$ cat src/rtl/sr_cmd_sequencer_if.sv
// Signal bundle between the command sequencer and its environment: the raw
// set/clear requests and flip-flop feedback in, the S/R drive and status out.
interface sr_cmd_sequencer_if;
    logic set_req;
    logic clr_req;
    logic q_fb;
    logic S;
    logic R;
    logic busy;
    logic exp_q;
    logic err;

    // Environment side: issues requests, returns Q, observes drive and status.
    modport master (
        output set_req, clr_req, q_fb,
        input  S, R, busy, exp_q, err
    );

    // Sequencer side.
    modport slave (
        input  set_req, clr_req, q_fb,
        output S, R, busy, exp_q, err
    );
endinterface

$ cat src/rtl/sr_cmd_sequencer.sv
// Command front-end for an SR flip-flop. Raw set/clear requests are
// synchronised and debounced, and each debounced rising edge becomes an event.
// Events are turned into fixed-width S or R pulses that never overlap. After
// each pulse there is a hold-off period, at the end of which the flip-flop's Q
// is compared against the expected state. A sticky error flag records any
// disagreement.
module sr_cmd_sequencer #(
    parameter int DB_CYCLES      = 4,
    parameter int PULSE_CYCLES   = 2,
    parameter int HOLDOFF_CYCLES = 3,
    parameter int CNT_W          = 8
) (
    input  logic              clk,
    input  logic              rst_n,
    sr_cmd_sequencer_if.slave bus
);

    typedef enum logic [1:0] {IDLE, SET_P, CLR_P, HOLD} state_t;
    typedef enum logic [1:0] {REQ_NONE, REQ_SET, REQ_CLR} req_t;

    localparam logic [CNT_W-1:0] DB_LAST    = CNT_W'(DB_CYCLES - 1);
    localparam logic [CNT_W-1:0] PULSE_LAST = CNT_W'(PULSE_CYCLES - 1);
    localparam logic [CNT_W-1:0] HOLD_LAST  = CNT_W'(HOLDOFF_CYCLES - 1);

    // Bit 0 carries the set request and bit 1 carries the clear request.
    logic [1:0]       raw;
    logic [1:0]       sync1;
    logic [1:0]       sync2;
    logic [1:0]       db;
    logic [1:0]       db_d;
    logic [CNT_W-1:0] db_cnt [2];
    logic [1:0]       ev;

    assign raw = {bus.clr_req, bus.set_req};

    // Two-flop synchronizer followed by a debouncer, one per request.
    // NOTE: every register, including the small debounce counter array, is
    // cleared by the async reset so that no stale event survives rst_n.
    always_ff @(posedge clk or negedge rst_n) begin
        if (!rst_n) begin
            sync1 <= '0;
            sync2 <= '0;
            db    <= '0;
            db_d  <= '0;
            for (int i = 0; i < 2; i++) db_cnt[i] <= '0;
        end else begin
            // NOTE: non-blocking assignments here make sync2 take the old
            // sync1, so the two flops really form a two-stage chain.
            sync1 <= raw;
            sync2 <= sync1;
            db_d  <= db;
            for (int i = 0; i < 2; i++) begin
                if (sync2[i] != db[i]) begin
                    if (db_cnt[i] == DB_LAST) begin
                        db[i]     <= sync2[i];
                        db_cnt[i] <= '0;
                    end else begin
                        db_cnt[i] <= db_cnt[i] + 1'b1;
                    end
                end else begin
                    db_cnt[i] <= '0;
                end
            end
        end
    end

    // An event is a one-cycle pulse on the rising edge of the debounced level.
    assign ev = db & ~db_d;

    state_t           state, state_nx;
    req_t             pend, pend_nx;
    req_t             req_now, take;
    logic [CNT_W-1:0] cnt, cnt_nx;
    logic             s_q, s_nx;
    logic             r_q, r_nx;
    logic             exp_q_q, exp_nx;
    logic             err_q, err_nx;

    // FSM state, the pulse/hold counter, the registered drive and the pending
    // request.
    always_ff @(posedge clk or negedge rst_n) begin
        if (!rst_n) begin
            state   <= IDLE;
            pend    <= REQ_NONE;
            cnt     <= '0;
            s_q     <= 1'b0;
            r_q     <= 1'b0;
            exp_q_q <= 1'b0;
            err_q   <= 1'b0;
        end else begin
            state   <= state_nx;
            pend    <= pend_nx;
            cnt     <= cnt_nx;
            s_q     <= s_nx;
            r_q     <= r_nx;
            exp_q_q <= exp_nx;
            err_q   <= err_nx;
        end
    end

    // Next state logic: event qualification, pulse and hold timing, Q check
    // and pending capture.
    always_comb begin
        // NOTE: every signal gets a default value before the case statement,
        // so no path leaves a signal unassigned and no latch is inferred.
        state_nx = state;
        pend_nx  = pend;
        cnt_nx   = cnt;
        s_nx     = s_q;
        r_nx     = r_q;
        exp_nx   = exp_q_q;
        err_nx   = err_q;
        take     = REQ_NONE;

        // When both events fire in the same cycle, clear wins.
        if (ev[1])      req_now = REQ_CLR;
        else if (ev[0]) req_now = REQ_SET;
        else            req_now = REQ_NONE;

        case (state)
            IDLE: begin
                // A fresh event is newer than the pending one. Either way,
                // the pending entry is consumed here.
                take    = (req_now != REQ_NONE) ? req_now : pend;
                pend_nx = REQ_NONE;
                if (take == REQ_CLR && exp_q_q) begin
                    state_nx = CLR_P;
                    r_nx     = 1'b1;
                    cnt_nx   = '0;
                end else if (take == REQ_SET && !exp_q_q) begin
                    state_nx = SET_P;
                    s_nx     = 1'b1;
                    cnt_nx   = '0;
                end
            end
            SET_P: begin
                if (cnt == PULSE_LAST) begin
                    s_nx     = 1'b0;
                    exp_nx   = 1'b1;
                    state_nx = HOLD;
                    cnt_nx   = '0;
                end else begin
                    cnt_nx = cnt + 1'b1;
                end
            end
            CLR_P: begin
                if (cnt == PULSE_LAST) begin
                    r_nx     = 1'b0;
                    exp_nx   = 1'b0;
                    state_nx = HOLD;
                    cnt_nx   = '0;
                end else begin
                    cnt_nx = cnt + 1'b1;
                end
            end
            HOLD: begin
                if (cnt == HOLD_LAST) begin
                    if (bus.q_fb != exp_q_q) err_nx = 1'b1;
                    state_nx = IDLE;
                    cnt_nx   = '0;
                end else begin
                    cnt_nx = cnt + 1'b1;
                end
            end
            default: state_nx = IDLE;
        endcase

        // While busy, the newest event overwrites the single pending slot.
        if (state != IDLE && req_now != REQ_NONE) pend_nx = req_now;
    end

    assign bus.S     = s_q;
    assign bus.R     = r_q;
    assign bus.busy  = (state != IDLE);
    assign bus.exp_q = exp_q_q;
    assign bus.err   = err_q;

endmodule

$ cat src/flat_wrapper.sv
// flat-port wrapper written by rule: the top's interface ports become plain ports
module sr_cmd_sequencer_flat 
#(
    parameter int DB_CYCLES      = 4,
    parameter int PULSE_CYCLES   = 2,
    parameter int HOLDOFF_CYCLES = 3,
    parameter int CNT_W          = 8
)
  (clk, rst_n, bus_set_req, bus_clr_req, bus_q_fb, bus_S, bus_R, bus_busy, bus_exp_q, bus_err);
  sr_cmd_sequencer_if bus_i ();
  input  logic clk;
  input  logic rst_n;
  input wire logic [$bits(bus_i.set_req)-1:0] bus_set_req;
  input wire logic [$bits(bus_i.clr_req)-1:0] bus_clr_req;
  input wire logic [$bits(bus_i.q_fb)-1:0] bus_q_fb;
  output wire logic [$bits(bus_i.S)-1:0] bus_S;
  output wire logic [$bits(bus_i.R)-1:0] bus_R;
  output wire logic [$bits(bus_i.busy)-1:0] bus_busy;
  output wire logic [$bits(bus_i.exp_q)-1:0] bus_exp_q;
  output wire logic [$bits(bus_i.err)-1:0] bus_err;
  assign bus_i.set_req = bus_set_req;
  assign bus_i.clr_req = bus_clr_req;
  assign bus_i.q_fb = bus_q_fb;
  assign bus_S = bus_i.S;
  assign bus_R = bus_i.R;
  assign bus_busy = bus_i.busy;
  assign bus_exp_q = bus_i.exp_q;
  assign bus_err = bus_i.err;
  sr_cmd_sequencer #(.DB_CYCLES(DB_CYCLES), .PULSE_CYCLES(PULSE_CYCLES), .HOLDOFF_CYCLES(HOLDOFF_CYCLES), .CNT_W(CNT_W)) u_core (.clk(clk), .rst_n(rst_n), .bus(bus_i));
endmodule
$ cat config.mk
export PLATFORM = ihp-sg13g2
export DESIGN_NAME = sr_cmd_sequencer_flat
export DESIGN_NICKNAME = d
export VERILOG_FILES = /design/src/rtl/sr_cmd_sequencer_if.sv /design/src/rtl/sr_cmd_sequencer.sv /design/src/flat_wrapper.sv
export SDC_FILE = /design/constraint.sdc
export NUM_CORES = 1
export LEC_CHECK = 0
export BUFFER_PORTS_ARGS = -buffer_cell sg13g2_buf_4
export CAP_MARGIN = 20
export CORE_ASPECT_RATIO = 0.8
export CORE_UTILIZATION = 30
export CTS_CLUSTER_SIZE = 4
export DETAILED_ROUTE_END_ITERATION = 8
export PLACE_DENSITY_LB_ADDON = 0.05
export SKIP_LAST_GASP = 1
export SYNTH_ARGS = -nofsm -noshare
export SYNTH_HDL_FRONTEND = slang
export SYNTH_SLANG_ARGS = --single-unit
$ cat constraint.sdc
create_clock -name clk -period 1.3 [get_ports clk]
set_input_delay 0.13 -clock clk [delete_from_list [all_inputs] [get_ports clk]]
set_output_delay 0.13 -clock clk [all_outputs]
set_load 0.05 [all_outputs]
==> impl_metrics.env, run 1 <==
export IMPL_setup_violations=0
export IMPL_synth_area_leaders="dfrbpq_1 57%, o21ai_1 6.1%, nor2_1 6.0%, xnor2_1 3.8%, a21oi_1 3.5%"
export IMPL_cts_tree="done"
export IMPL_ff2ff_path_depth=6
export IMPL_worst_pin_slew_ps=342
export IMPL_crit_family="compound AO/OA/AOI/OAI gates"
export IMPL_rsz0062_at_grt="no"
export IMPL_layout_drive_gt1_share=0.116
export IMPL_syn_area_per_cell_um2=18.4
export IMPL_yosysMostFrequentCell="dfrbpq_1"
export IMPL_end_kind="flop"
export IMPL_cts_buffers_inserted=9
export IMPL_drtAntennaViolNets=0
export IMPL_io_pins=10
export IMPL_die_h_um=130
export IMPL_dp_hpwl_um=3770
export IMPL_core_mm2=0.0108
export IMPL_worstSetupPathType="flop to flop"
export IMPL_synth_cells=186
export IMPL_max_stage_delay_ps=210
export IMPL_h_tree_depth=3
export IMPL_grt_pass1_vias=1433
export IMPL_first_pass_iters=4
export IMPL_synth_seq_cells=40
export IMPL_nNetsFinal=223
export IMPL_path_max_fanout=8
export IMPL_viasPerCell=6.23
export IMPL_cp_start_kind="flop"
export IMPL_tns_ps=0
export IMPL_num_antenna_cells=0
export IMPL_crit_slowest_cell="dfrbpq_1"
export IMPL_min_path_type="input pin to async pin"
export IMPL_first_iter_violations=77
export IMPL_maxCapViolCount=0
export IMPL_drv_fanout=0
export IMPL_cts_reportedPaths_clkPinSlew_ps=40
export IMPL_num_tap_cells=0
export IMPL_critPathMostFrequentCell="o21ai_1"
export IMPL_cp_num_cells=6
export IMPL_max_freq_mhz=879
export IMPL_clock_latency_ps=230
export IMPL_relSlewSlack=0.864
export IMPL_power_density_mw_per_mm2=985
export IMPL_crit_buf_inv=1
export IMPL_path_cells="nor2b_1 -> nor2_1 -> a221oi_1 -> buf_2 -> o21ai_1 -> o21ai_1"
export IMPL_vias=1345
export IMPL_arrival_ps=1230
export IMPL_wl_per_cell_um=23.7
export IMPL_yosys_warnings=1
export IMPL_cellLeakagePower_nw=455
export IMPL_grt_ovfl_total=0
export IMPL_antenna_found_initial=0
export IMPL_gp_congestion=0.452
export IMPL_drv_slew=0
export IMPL_cts_setup_buffers=0
export IMPL_grt_pass1_wl_um=8700
export IMPL_dpl_cell_count=205
export IMPL_synthesis_nets=191
export IMPL_portBuffers=9
export IMPL_yosys_most_used_dff="dfrbpq_1"
export IMPL_drc=0
export IMPL_synthToLayoutAreaGrowth_pct=9.67
export IMPL_yosys_area_top_type="dfrbpq_1"
export IMPL_required_ps=1390
export IMPL_grt_max_degree=9
export IMPL_vdd_drop_max_mv=8.33
export IMPL_yosysTopAreaCellShare=0.574
export IMPL_clockBufferDepth=2
export IMPL_status="complete, no violations"
export IMPL_die_area_mm2=0.0201
export IMPL_wl_um=5120
export IMPL_grt_total_usage=0.0387
export IMPL_fin_cells=216
export IMPL_root_buffer="buf_4"
export IMPL_netlist_area_mm2=0.00341
export IMPL_start_util=0.317
export IMPL_synth_distinct_cells=31
export IMPL_dieWidth_um=154
export IMPL_min_period_ps=1140
export IMPL_rows=24
export IMPL_synth_seq_area_share=0.574
export IMPL_synth_common_cells="40 x dfrbpq_1, 28 x nor2_1, 23 x o21ai_1"
export IMPL_hold_violations=0
export IMPL_fin_crit_sh=0.875
export IMPL_skew_ps=5.45
export IMPL_cts_sinks=40
cells by family after synthesis:
logic type             synth area share
AND/OR/NAND/NOR                   0.191
buffers and inverters            0.0340
AO/OA/AOI/OAI                     0.123
XOR/XNOR                         0.0680
multiplexers                     0.0106
flip-flops                        0.574
layout make-up:
cell class / instances / area [µm²]
fillers: 688 / 7010
inverters: 6 / 38.1
flip-flops and latches: 40 / 1960
clock buffers: 9 / 131
multi-input cells: 135 / 1340
repair buffers: 26 / 278
what timing repair did:
item                                    in CTS  in global routing
endpoints found under the setup margin       0                  6
hold endpoints to repair                     2                  0
hold buffers                                 2                  0
gates resized for setup                      0                  1
layer usage:
layer	vias to the layer above	GRT usage	wire (µm)	share of wire
Metal1	734	-	-	-
Metal2	597	0.0922	2610	0.51
Metal3	14	0.0654	2450	0.48
Metal4	0	0	54	0.011
Metal5	-	0	0	0
path summary, 6_finish.rpt:
check	start	to	slack, ps
hold reg to reg	u_core.sync1[0]	u_core.sync2[0]	200
setup / recovery	u_core.db[1]	u_core.cnt[4]	160
setup reg to reg	u_core.db[1]	u_core.cnt[4]	160
hold / removal	rst_n	u_core.cnt[3]	110
min in group clk	u_core.sync1[0]	u_core.sync2[0]	200
max in group asynchronous	rst_n	u_core.db[0]	850
flip-flops by register name, summed over array words and instances (netlist names):
name / count
u_core.cnt: 8
u_core.db_d: 2
u_core.pend: 2
u_core.bus.err: 1
u_core.sync2: 2
u_core.state: 2
u_core.bus.R: 1
u_core.db: 2
u_core.sync1: 2
u_core.bus.exp_q: 1
u_core.bus.S: 1
u_core.db_cnt: 16
through the flow:
| step | cell area (µm²) | hold WS, ps | setup slack [ps] | utilization | power (mW) |
|---|---|---|---|---|---|
| global placement | 3580 | 188 | 160 | 0.333 | 3.19 |
| finish | 3740 | 106 | 163 | 0.348 | 3.69 |
| global route | 3740 | 87.4 | 38.1 | 0.348 | 3.91 |
| CTS | 3740 | 101 | 91.8 | 0.348 | 3.73 |
| detailed placement | 3580 | 188 | 113 | 0.333 | 3.19 |
| floorplan | 3410 | 162 | 213 | - | 2.94 |
cells in the final DEF (no fill, tap or decap), drive strengths merged, types with 2 or more instances in the layout:
| cell | Yosys | final |
|---|---|---|
| mux2 | 2 | 2 |
| buf | 5 | 33 |
| xnor2 | 9 | 9 |
| nand2 | 9 | 9 |
| a221oi | 3 | 3 |
| nor4 | 2 | 2 |
| nand3 | 8 | 8 |
| nand4 | 2 | 2 |
| xor2 | 7 | 7 |
| and4 | 2 | 2 |
| nor2b | 5 | 5 |
| a21o | 3 | 3 |
| dlygate4sd3 | 0 | 2 |
| or4 | 2 | 2 |
| inv | 6 | 6 |
| a21oi | 13 | 13 |
| nor2 | 29 | 29 |
| dfrbpq | 40 | 40 |
| nand2b | 4 | 4 |
| o21ai | 23 | 23 |
| and2 | 7 | 7 |
| nor3 | 2 | 2 |
where the power goes:
part | total (mW) | internal [mW] | switching, mW
sequential | 2.24 | 2.06 | 0.181
combinational | 0.926 | 0.389 | 0.537
clock | 0.521 | 0.253 | 0.267
total | 3.69 | 2.70 | 0.985
Power figures use the tool's default switching activity.
==> run 2: changes to the inputs <==
--- a/config.mk
+++ b/config.mk
@@ -11,6 +11,7 @@
 export CORE_UTILIZATION = 30
 export CTS_CLUSTER_SIZE = 4
 export DETAILED_ROUTE_END_ITERATION = 8
+export MAX_ROUTING_LAYER = Metal4
 export PLACE_DENSITY_LB_ADDON = 0.05
 export SKIP_LAST_GASP = 1
 export SYNTH_ARGS = -nofsm -noshare
==> impl_metrics.env, run 2 (synthesized netlist as in run 1, its figures left out) <==
export IMPL_p_switching_uw=990
export IMPL_synthToLayoutAreaGrowth_pct=9.67
export IMPL_power_density_mw_per_mm2=986
export IMPL_min_period_ps=1140
export IMPL_crit_family="simple AND/OR/NAND/NOR gates"
export IMPL_core_mm2=0.0108
export IMPL_maxCapViolCount=0
export IMPL_first_iter_violations=79
export IMPL_die_h_um=130
export IMPL_vias=1337
export IMPL_io_pins=10
export IMPL_path_max_fanout=5
export IMPL_share_comb_of_total_power=0.251
export IMPL_cts_setup_buffers=0
export IMPL_gp_congestion=0.554
export IMPL_nNetsFinal=223
export IMPL_grt_pass1_wl_um=8730
export IMPL_wl_per_cell_um=23.7
export IMPL_cts_buffers_inserted=9
export IMPL_largest_register="u_core.db_cnt"
export IMPL_fin_crit_sh=0.877
export IMPL_root_buffer="buf_4"
export IMPL_num_tap_cells=0
export IMPL_reg_top3="u_core.db_cnt x16, u_core.cnt x8"
export IMPL_grt_max_degree=9
export IMPL_cellLeakagePower_nw=455
export IMPL_die_area_mm2=0.0201
export IMPL_worst_pin_slew_ps=330
export IMPL_hold_violations=0
export IMPL_rrSetupSlack_ps=160
export IMPL_start_util=0.317
export IMPL_path_cells="or4_1 -> nor3_2 -> buf_1 -> a21oi_1 -> a21o_1 -> o21ai_1"
export IMPL_clock_latency_ps=230
export IMPL_power_frac_seq=0.608
export IMPL_max_freq_mhz=877
export IMPL_rsz0062_at_grt="no"
export IMPL_crit_buf_inv=1
export IMPL_drv_fanout=0
export IMPL_tns_ps=0
export IMPL_cp_start_kind="flop"
export IMPL_power_mw=3.69
export IMPL_largest_reg_flops=16
export IMPL_skew_ps=4.57
export IMPL_arrival_ps=1240
export IMPL_first_pass_iters=4
export IMPL_cts_tree="done"
export IMPL_rows=24
export IMPL_min_path_type="input pin to async pin"
export IMPL_layout_drive_gt1_share=0.116
export IMPL_crit_slowest_cell="or4_1"
export IMPL_ff2ff_path_depth=6
export IMPL_drv_slew=0
export IMPL_relSlewSlack=0.868
export IMPL_dieWidth_um=154
export IMPL_num_antenna_cells=0
export IMPL_clockBufferDepth=2
export IMPL_portBuffers=9
export IMPL_status="complete, no violations"
export IMPL_finish_utilization=0.348
export IMPL_setup_violations=0
export IMPL_cts_reportedPaths_clkPinSlew_ps=40
export IMPL_max_stage_delay_ps=270
export IMPL_viasPerCell=6.19
export IMPL_drtAntennaViolNets=0
export IMPL_mostFrequentLayoutCell="dfrbpq_1"
export IMPL_grt_pass1_vias=1439
export IMPL_drc=0
export IMPL_required_ps=1400
export IMPL_grt_total_usage=0.0535
export IMPL_sw_frac_of_total=0.268
export IMPL_worstSetupPathType="flop to flop"
export IMPL_wl_um=5120
export IMPL_cp_num_cells=6
export IMPL_whs_ps=107
export IMPL_p_clk_frac=0.142
export IMPL_dp_hpwl_um=3770
export IMPL_grt_ovfl_total=0
export IMPL_layout_common_cells="40 x dfrbpq_1, 28 x nor2_1, 23 x o21ai_1"
export IMPL_end_kind="flop"
export IMPL_h_tree_depth=3
export IMPL_vdd_drop_max_mv=8.38
export IMPL_p_int_mw=2.70
export IMPL_cts_sinks=40
export IMPL_antenna_found_initial=0
[run 2: cell counts in the layout (fill, tap and decap cells not counted)]
Identical to the previous run, type by type.
[run 2: stage by stage]
| step | instance area [µm²] | cells | worst slack (ps) |
|---|---|---|---|
| 4_1_cts | 3740 | 216 | 91.8 |
| 5_1_grt | 3740 | 216 | 37.0 |
| 3_3_place_gp | 3580 | 205 | 160 |
| 2_1_floorplan | 3410 | 186 | 213 |
| 6_report | 3740 | 216 | 160 |
| 3_5_place_dp | 3580 | 205 | 113 |
[run 2: timing repair]
action | in CTS | in global routing
hold buffers | 2 | 0
setup endpoints to repair | 0 | 6
endpoints found under the hold margin | 2 | 0
gates resized for setup | 0 | 1
[run 2: worst paths after layout]
path | from | endpoint
max | u_core.cnt[2] | u_core.state[1]
min | rst_n | u_core.cnt[3]
max reg2reg | u_core.cnt[2] | u_core.state[1]
min reg2reg | u_core.sync1[0] | u_core.sync2[0]
max in group asynchronous | rst_n | u_core.db[0]
min in group clk | u_core.sync1[0] | u_core.sync2[0]
[run 2: final cells by class]
cell class / instances / area [µm²]
clock buffer: 9 / 131
fill: 688 / 7010
inverter: 6 / 38.1
multi-input combinational: 135 / 1340
sequential: 40 / 1960
timing repair buffer: 26 / 278
[run 2: power groups by stage]
stage	sequential [mW]	combinational (mW)	clock [mW]
floorplan	2.26	0.679	0
global placement	2.26	0.922	0
detailed placement	2.27	0.925	0
CTS	2.25	0.934	0.548
global route	2.28	1.03	0.594
finish	2.24	0.925	0.523
[run 2: metal layers]
metal / GRT usage / vias to the layer above / wire [µm]
Metal1: - / 733 / -
Metal2: 0.0895 / 592 / 2620
Metal3: 0.0670 / 12 / 2450
Metal4: 0 / 0 / 47
Metal5: - / - / 0
